### src/rtl/demux1to4_stream_if.sv
// demux1to4_stream_if: input stream and four output channel handshakes of the 1-to-4 demux
interface demux1to4_stream_if #(parameter int WIDTH = 8);
  logic             In_valid;
  logic             In_ready;
  logic [WIDTH-1:0] In_data;
  logic [1:0]       Sel;
  logic [3:0]       Out_valid;
  logic [3:0]       Out_ready;
  logic [WIDTH-1:0] Y0, Y1, Y2, Y3;
  modport master (
    output In_valid, In_data, Sel, Out_ready,
    input  In_ready, Out_valid, Y0, Y1, Y2, Y3
  );
  modport slave (
    input  In_valid, In_data, Sel, Out_ready,
    output In_ready, Out_valid, Y0, Y1, Y2, Y3
  );
endinterface

### src/rtl/demux1to4_stream.sv
// demux1to4_stream: registered 1-to-4 stream demux with per-channel valid/ready; DEMUX_XFER_CNT_EN adds drain counters
module demux1to4_stream #(
  parameter int WIDTH = 8
) (
  input logic clk,
  input logic rst,
  demux1to4_stream_if.slave s
`ifdef DEMUX_XFER_CNT_EN
  ,
  output logic [63:0] Xfer_cnt
`endif
);
  logic [3:0]       vld;
  logic [WIDTH-1:0] y [4];
  logic             acc;
  logic [3:0]       drn;
  assign s.In_ready  = !vld[s.Sel] || s.Out_ready[s.Sel];
  assign acc         = s.In_valid && s.In_ready;
  assign drn         = vld & s.Out_ready;
  assign s.Out_valid = vld;
  assign s.Y0        = y[0];
  assign s.Y1        = y[1];
  assign s.Y2        = y[2];
  assign s.Y3        = y[3];
  // accept loads the selected channel; a drain without a refill empties it
  always_ff @(posedge clk) begin
    if (rst) begin
      vld <= '0;
      for (int i = 0; i < 4; i++) y[i] <= '0;
    end else begin
      for (int i = 0; i < 4; i++) begin
        if (acc && s.Sel == 2'(i)) begin
          y[i]   <= s.In_data;
          vld[i] <= 1'b1;
        end else if (drn[i]) begin
          vld[i] <= 1'b0;
        end
      end
    end
  end
`ifdef DEMUX_XFER_CNT_EN
  // saturating per-channel drain counters
  always_ff @(posedge clk) begin
    if (rst) Xfer_cnt <= '0;
    else
      for (int i = 0; i < 4; i++)
        if (drn[i] && Xfer_cnt[16*i +: 16] != 16'hFFFF)
          Xfer_cnt[16*i +: 16] <= Xfer_cnt[16*i +: 16] + 16'd1;
  end
`endif
endmodule

### src/flat_wrapper.sv
// flat-port wrapper written by rule: the top's interface ports become plain ports
module demux1to4_stream_flat 
#(
  parameter int WIDTH = 8
)
  (clk, rst, s_In_valid, s_In_data, s_Sel, s_Out_ready, s_In_ready, s_Out_valid, s_Y0, s_Y1, s_Y2, s_Y3);
  demux1to4_stream_if #(.WIDTH(WIDTH)) s_i ();
  input logic clk;
  input logic rst;
  input wire logic [$bits(s_i.In_valid)-1:0] s_In_valid;
  input wire logic [$bits(s_i.In_data)-1:0] s_In_data;
  input wire logic [$bits(s_i.Sel)-1:0] s_Sel;
  input wire logic [$bits(s_i.Out_ready)-1:0] s_Out_ready;
  output wire logic [$bits(s_i.In_ready)-1:0] s_In_ready;
  output wire logic [$bits(s_i.Out_valid)-1:0] s_Out_valid;
  output wire logic [$bits(s_i.Y0)-1:0] s_Y0;
  output wire logic [$bits(s_i.Y1)-1:0] s_Y1;
  output wire logic [$bits(s_i.Y2)-1:0] s_Y2;
  output wire logic [$bits(s_i.Y3)-1:0] s_Y3;
  assign s_i.In_valid = s_In_valid;
  assign s_i.In_data = s_In_data;
  assign s_i.Sel = s_Sel;
  assign s_i.Out_ready = s_Out_ready;
  assign s_In_ready = s_i.In_ready;
  assign s_Out_valid = s_i.Out_valid;
  assign s_Y0 = s_i.Y0;
  assign s_Y1 = s_i.Y1;
  assign s_Y2 = s_i.Y2;
  assign s_Y3 = s_i.Y3;
  demux1to4_stream #(.WIDTH(WIDTH)) u_core (.clk(clk), .rst(rst), .s(s_i));
endmodule
### config.mk
export PLATFORM = asap7
export DESIGN_NAME = demux1to4_stream_flat
export DESIGN_NICKNAME = d
export VERILOG_FILES = /design/src/rtl/demux1to4_stream_if.sv /design/src/rtl/demux1to4_stream.sv /design/src/flat_wrapper.sv
export SDC_FILE = /design/constraint.sdc
export NUM_CORES = 1
export LEC_CHECK = 0
export BUFFER_PORTS_ARGS = -buffer_cell BUFx2_ASAP7_75t_R
export CAP_MARGIN = 20
export CORE_UTILIZATION = 56
export CORNER = WC
export DETAILED_ROUTE_END_ITERATION = 10
export GPL_TIMING_DRIVEN = 1
export PLACE_DENSITY = 0.86
export SETUP_SLACK_MARGIN = 10.0
export SYNTH_ARGS = -nofsm -noshare
export SYNTH_HDL_FRONTEND = slang
export SYNTH_SLANG_ARGS = --single-unit
export TNS_END_PERCENT = 30
### constraint.sdc
# times in ps, capacitances in fF
create_clock -name clk -period 522 [get_ports clk]
set_clock_uncertainty 10 [all_clocks]
set_input_delay 104.4 -clock clk [delete_from_list [all_inputs] [get_ports clk]]
set_output_delay 104.4 -clock clk [all_outputs]
set_load 10 [all_outputs]
==> results of run 1 <==
-- metrics by stage --
step	hold WS (ps)	total power [uW]
after floorplan	104	90.6
after global placement	83.7	93.5
after detailed placement	84.5	93.7
after CTS	48.6	134
after global routing	45.2	137
final	49.6	134
-- worst max-delay path: stages (launching register included) --
cell and delay [ps]:
DFFHQNx1 89, OR3x1 46, OA211x2 71, OR2x2 42, BUFx2 54
-- worst paths after layout --
| check | endpoint | slack [ps] | depth (start not counted) | from |
|---|---|---|---|---|
| max | s_In_ready | 29 | 4 | u_core.s.Out_valid[0] |
| max reg2reg | u_core.y[1][6] | 193 | 4 | u_core.s.Out_valid[1] |
| min | u_core.y[0][1] | 50 | 2 | s_In_data[1] |
| min reg2reg | u_core.y[3][0] | 84 | 2 | u_core.y[3][0] |
-- repair_timing --
action                     4_1_cts  5_1_grt
resized for setup                0        0
hold buffers                     0        0
setup buffers                    1        0
setup endpoints to repair        1        0
-- routing by layer --
layer | vias up | GRT usage | part of all wire
M2 | 814 | 0.145 | 0.32
M3 | 133 | 0.147 | 0.47
M6 | 0 | 0 | 0
M7 | - | 0 | 0
M4 | 39 | 0.0442 | 0.14
M5 | 0 | 0.0407 | 0.073
M1 | 634 | - | -
-- area by class of cell --
cell class / instances / area (um^2)
sequential: 36 / 10.5
clock buffer: 8 / 0.889
multi-input combinational: 64 / 6.85
tap: 46 / 1.34
inverter: 42 / 1.84
fill: 228 / 13.7
timing repair buffer: 56 / 4.08
-- cells in the final DEF (no fill, tap or decap) --
master,count
OA211x2,4
NOR2x1,11
DFFHQNx1,36
OR4x1,2
INVx1,42
AND4x1,1
BUFx2,61
BUFx4f,1
AO21x1,1
OR3x1,2
AO32x1,34
AO22x1,1
AND3x1,2
AOI21x1,2
OR2x2,4
BUFx10,2
-- where the power goes --
part / total (uW) / internal [uW] / switching [uW]
combinational: 22.9 / 6.45 / 16.3
clock: 43.0 / 22.9 / 20.1
sequential: 68.1 / 67.0 / 0.946
-- kinds of logic (layout without fill, tap and decap cells) --
family | Yosys count | in the layout | share of synthesized area
flops | 36 | 36 | 0.464
simple gates | 22 | 22 | 0.0870
buf+inv | 83 | 106 | 0.233
compound gates | 42 | 42 | 0.216
-- sequential cells by signal, indices dropped and copies added, names as in the netlist --
signal / count
u_core.s.Out_valid: 4
u_core.y: 32
==> results by group, run 1 <==
Yosys
  – Top cells by count, synth: INVx1 (42), DFFHQNx1 (36), AO32x1 (34)
  – Syn. warnings: 1
  – Syn Std Cell Area: around 23 um^2
  – Synth Register Bits: 36
  – Synth Flop Type: DFFHQNx1
  – Post-synth top area share: 0.464
  – FFs w/ async S/R, synth: 0
  – Yosys top cell by area: DFFHQNx1
  – Post-synthesis cell count: approximately 180
  – Synth top area cells: DFFHQNx1 (46%), AO32x1 (18%), BUFx2 (9.7%)
  – Mapped Nets: 200
  – Syn_area_per_cell: 0.124 um^2
  – Yosys cell types: 17
  – Seq/Total Area, Yosys: 0.464
  – Dominant cell by count in the synthesized netlist: INVx1

Drt
  – Post-DRT Antenna Nets: 0
  – M3 Wirelength: 198 um
  – DR pass1 iterations: 2
  – Routed wire per std cell: 1.67 um
  – M4 WL: ~57 um
  – Remaining DRCs: 0
  – DRT M2 WL: 133 um
  – Routed WL: ~420 um
  – Initial DRC Count: 40
  – DR vias/cell: 6.43
  – Via Count: between 1,500 and 2,000

Final layout
  – Share of layout cells above drive strength 1: 0.350
  – Final instance area: around 26 um^2
  – Synth-to-layout area growth: 12.7%
  – Finished Layout Cells: 252
  – Nets: 222
  – Utilization after layout: 0.650
  – Ant diodes: 0

Power and ir drop
  – Peak supply drop: about 1.7 mV
  – LEAKAGE: 0.311 uW
  – Power density over the cells: 5250 nW/um^2

CTS
  – Total CTS buffers: 5
  – CTS max path bufs: 2
  – CTS tree: built
  – Clk Latency, worst-skew pair: about 75 ps
  – Clock sink total: 36
  – Htree depth: 2
  – Clock root buffer: BUFx2
  – Clk slew on worst S/H paths: between 50 and 60 ps

Die
  – Std-Cell Rows: 23
  – I/O pins: 54
  – Die Area: roughly 70 um^2
  – Die height: about 8.4 um
  – Core area: ~39 um^2
  – Initial Util: 0.577
  – Die Width: roughly 8.4 um

Placement
  – DP HPWL: 321 um
  – # port buffers: 53
  – Post-Place Setup Slack: between 40 and 50 ps
  – Placed standard-cell area: 24.5 um^2
  – Placed cell count: approximately 240
  – RePlAce Congestion: ~0.52

Setup path
  – CP max FO: 10
  – Setup crit end kind: primary output
  – Critical path arrival: 379 ps
  – CP startpoint kind: flop
  – Critical path class: reg -> out
  – Worst path required time: between 400 and 500 ps

STA
  – Slew Limit Headroom: 0.482
  – Final Max Slew Viols: 0
  – Min Tclk post-route: about 490 ps
  – RSZ-0062 raised after global routing: false
  – Least-Margin Pin Slew: between 150 and 200 ps
  – PnR worst setup slack: slightly below 30 ps
  – Final hold vios: 0
  – Fmax: 2030 MHz
  – Setup TNS: 0 ps
  – Period utilisation layout: 0.945
  – Setup violators final: 0

GRT
  – First-pass GRT wire length: roughly 650 um
  – Largest net degree at the start of global routing: 19
  – Gr usage total: 0.0761
  – Vias in the first global route: 1,545
  – Overflow after GRT: 0

Job
  – Max cap viols: 0

Hold path
  – Hold Path Class: in -> reg

Status
  – Outcome: finished, final reports clean
No activity file was read; power rests on OpenSTA's default activity.
==> run 2: changes to the inputs <==
Settings changed: BUFFER_PORTS_ARGS -buffer_cell BUFx2_ASAP7_75t_R to -buffer_cell BUFx3_ASAP7_75t_R.
==> run 2 against run 1 <==
Clock power shrank 25%. Global-route usage is essentially flat. Hold slack lost 3.4 ps. Die area is the same. Sequential power is essentially flat. Critical path depth is the same. Final area grew 1.9%. Combinational power grew 7%. Core utilization grew 1.2 points. Flip-flop and latch count is the same. Final cell count shrank 0.40%. Critical path type unchanged.
==> results by group, run 2 (synthesis gave the netlist of run 1 again) <==
Die
  – Core area: 39.2 um^2 (unchanged)
  – Initial Util: 0.577 (unchanged)
  – I/O pins: 54 (unchanged)
  – Die Width: 8.36 um (unchanged)
  – Std-Cell Rows: 23 (unchanged)
  – Die height: 8.36 um (unchanged)
  – Die Area: 69.8 um^2 (unchanged)

Setup path
  – Worst R2R Start: u_core.s.Out_valid[1]
  – Worst path required time: 408 ps (about the same)
  – CP max-delay cell: DFFHQNx1
  – CP startpoint kind: flop
  – Capturing point of the worst reg2reg path: u_core.y[3][4]
  – Critical path arrival: 368 ps (-11 ps)
  – Setup crit end kind: primary output
  – R2R cell count: 4 (unchanged)
  – Worst-path cell chain: OR3x1, OA211x2, OR2x2, BUFx3
  – CP max FO: 4 (-6)
  – Largest stage delay, worst path: 103 ps (+14 ps)
  – Critical path class: reg -> out
  – Reg-to-reg setup timing slack: 197 ps (+3 ps)

STA
  – Fmax: 2070 MHz (+2.3%)
  – Least-Margin Pin Slew: 171 ps (+5.33 ps)
  – Period utilisation layout: 0.923 (-0.0214)
  – Min Tclk post-route: 482 ps (-11.1 ps)
  – Final Max Slew Viols: 0 (unchanged)
  – Final hold vios: 0 (unchanged)
  – Setup TNS: 0 ps (unchanged)
  – Slew Limit Headroom: 0.466 (-0.0167)
  – RSZ-0062 raised after global routing: false
  – PnR worst setup slack: 40.1 ps (+11.1 ps)
  – Setup violators final: 0 (unchanged)

Status
  – Outcome: finished, final reports clean

Hold path
  – Hold_sp: s_In_data[7]
  – Hold Path Stages: 2 (unchanged)
  – Hold Path End: u_core.y[0][7]
  – Hold Path Class: in -> reg

Drt
  – Post-DRT Antenna Nets: 0 (unchanged)
  – Via Count: 1,597 (-1.4%)
  – Initial DRC Count: 54 (+35%)
  – Routed wire per std cell: 1.67 um (-0.32%)
  – DR vias/cell: 6.36 (-1.0%)
  – DR pass1 iterations: 4 (+2)
  – Remaining DRCs: 0 (unchanged)
  – Routed WL: 419 um (-0.71%)

Placement
  – # port buffers: 53 (unchanged)
  – RePlAce Congestion: 0.507 (-1.7%)
  – DP HPWL: 316 um (-1.5%)
  – Post-Place Setup Slack: 86.6 ps (+36.9 ps)

CTS
  – CTS Hold Bufs: 0 (unchanged)
  – CTS max path bufs: 2 (unchanged)
  – Post-CTS setup buffer count: 0 (-1)
  – Clk Latency, worst-skew pair: 75 ps (about the same)
  – CTS tree: built
  – Total CTS buffers: 5 (unchanged)
  – Clock root buffer: BUFx2
  – PostCTS Resize Cnt: 0 (unchanged)
  – Clock sink total: 36 (unchanged)
  – Clk slew on worst S/H paths: 47 ps (-3 ps)
  – Htree depth: 2 (unchanged)

Final layout
  – Share of layout cells above drive strength 1: 0.346 (-0.00317)
  – Layout fillers: 208 (-8.8%)
  – Most frequent cells in the layout: BUFx3 (53), INVx1 (42), DFFHQNx1 (36)
  – Reg with most FFs: u_core.y
  – Commonest non-fill, non-tap cell in the layout: BUFx3
  – Synth-to-layout area growth: 14.8%
  – Largest register FFs: 32 (unchanged)
  – Ant diodes: 0 (unchanged)
  – Nets: 222 (unchanged)

Power and ir drop
  – Peak supply drop: 1.58 mV (-6.7%)
  – Power density over the cells: 4810 nW/um^2 (-8.4%)
  – LEAKAGE: 0.348 uW (+12%)

GRT
  – Overflow after GRT: 0 (unchanged)
  – Vias in the first global route: 1,521 (-1.6%)
  – Gr usage total: 0.0762 (+0.000115)
  – First-pass GRT wire length: 653 um (+0.31%)
  – Largest net degree at the start of global routing: 19 (unchanged)

Job
  – Max cap viols: 0 (unchanged)
==> run 2: worst max path at each step <==
stage | to | cells after the start | start
6_report | s_In_ready | 4 | u_core.s.Out_valid[0]
5_1_grt | s_In_ready | 4 | u_core.s.Out_valid[0]
4_1_cts | s_In_ready | 4 | u_core.s.Out_valid[0]
3_5_place_dp | s_In_ready | 5 | s_Sel[1]
3_3_place_gp | s_In_ready | 5 | s_Sel[1]
2_1_floorplan | s_In_ready | 6 | s_Sel[1]
==> run 2: where the power goes <==
part	internal, uW	leakage [uW]	switching (uW)
Sequential	67.0	0.0934	0.988
Combinational	7.96	0.246	16.3
Clock	13.1	0.00849	19.3
==> run 2: stage by stage <==
stage / std cells / util / cell area, um^2 / hold slack (ps) / power, uW
floorplan: 183 / - / 22.6 / 104 / 90.6
global placement: 244 / 0.647 / 25.4 / 84.2 / 95.3
detailed placement: 244 / 0.647 / 25.4 / 85.0 / 95.4
CTS: 251 / 0.662 / 26.0 / 44.1 / 125
global route: 251 / 0.662 / 26.0 / 39.4 / 128
finish: 251 / 0.662 / 26.0 / 46.2 / 125
==> run 2: layout make-up <==
type / count / area, um^2 / share of cell area
Clock buffer: 7 / 0.598 / 0.0230
Inverter: 42 / 1.84 / 0.0707
Multi-Input combinational cell: 64 / 6.85 / 0.264
Sequential cell: 36 / 10.5 / 0.404
Tap cell: 46 / 1.34 / 0.0516
Timing Repair Buffer: 56 / 4.86 / 0.187
==> run 2: critical path, delay by kind of cell (launching register included) <==
| kind | cells | cell delay, ps |
|---|---|---|
| AOI/OAI and AO/OA | 1 | 55 |
| buffers and inverters | 1 | 44 |
| DFF | 1 | 103 |
| and+or+nand+nor | 2 | 88 |
==> run 2: per-layer routing <==
| layer | vias to the layer above | routed length (um) | track usage |
|---|---|---|---|
| M6 | 0 | 0 | 0 |
| M3 | 114 | 185 | 0.139 |
| M1 | 633 | - | - |
| M7 | - | 0 | 0 |
| M2 | 810 | 145 | 0.151 |
| M5 | 0 | 35 | 0.0464 |
| M4 | 40 | 52 | 0.0423 |
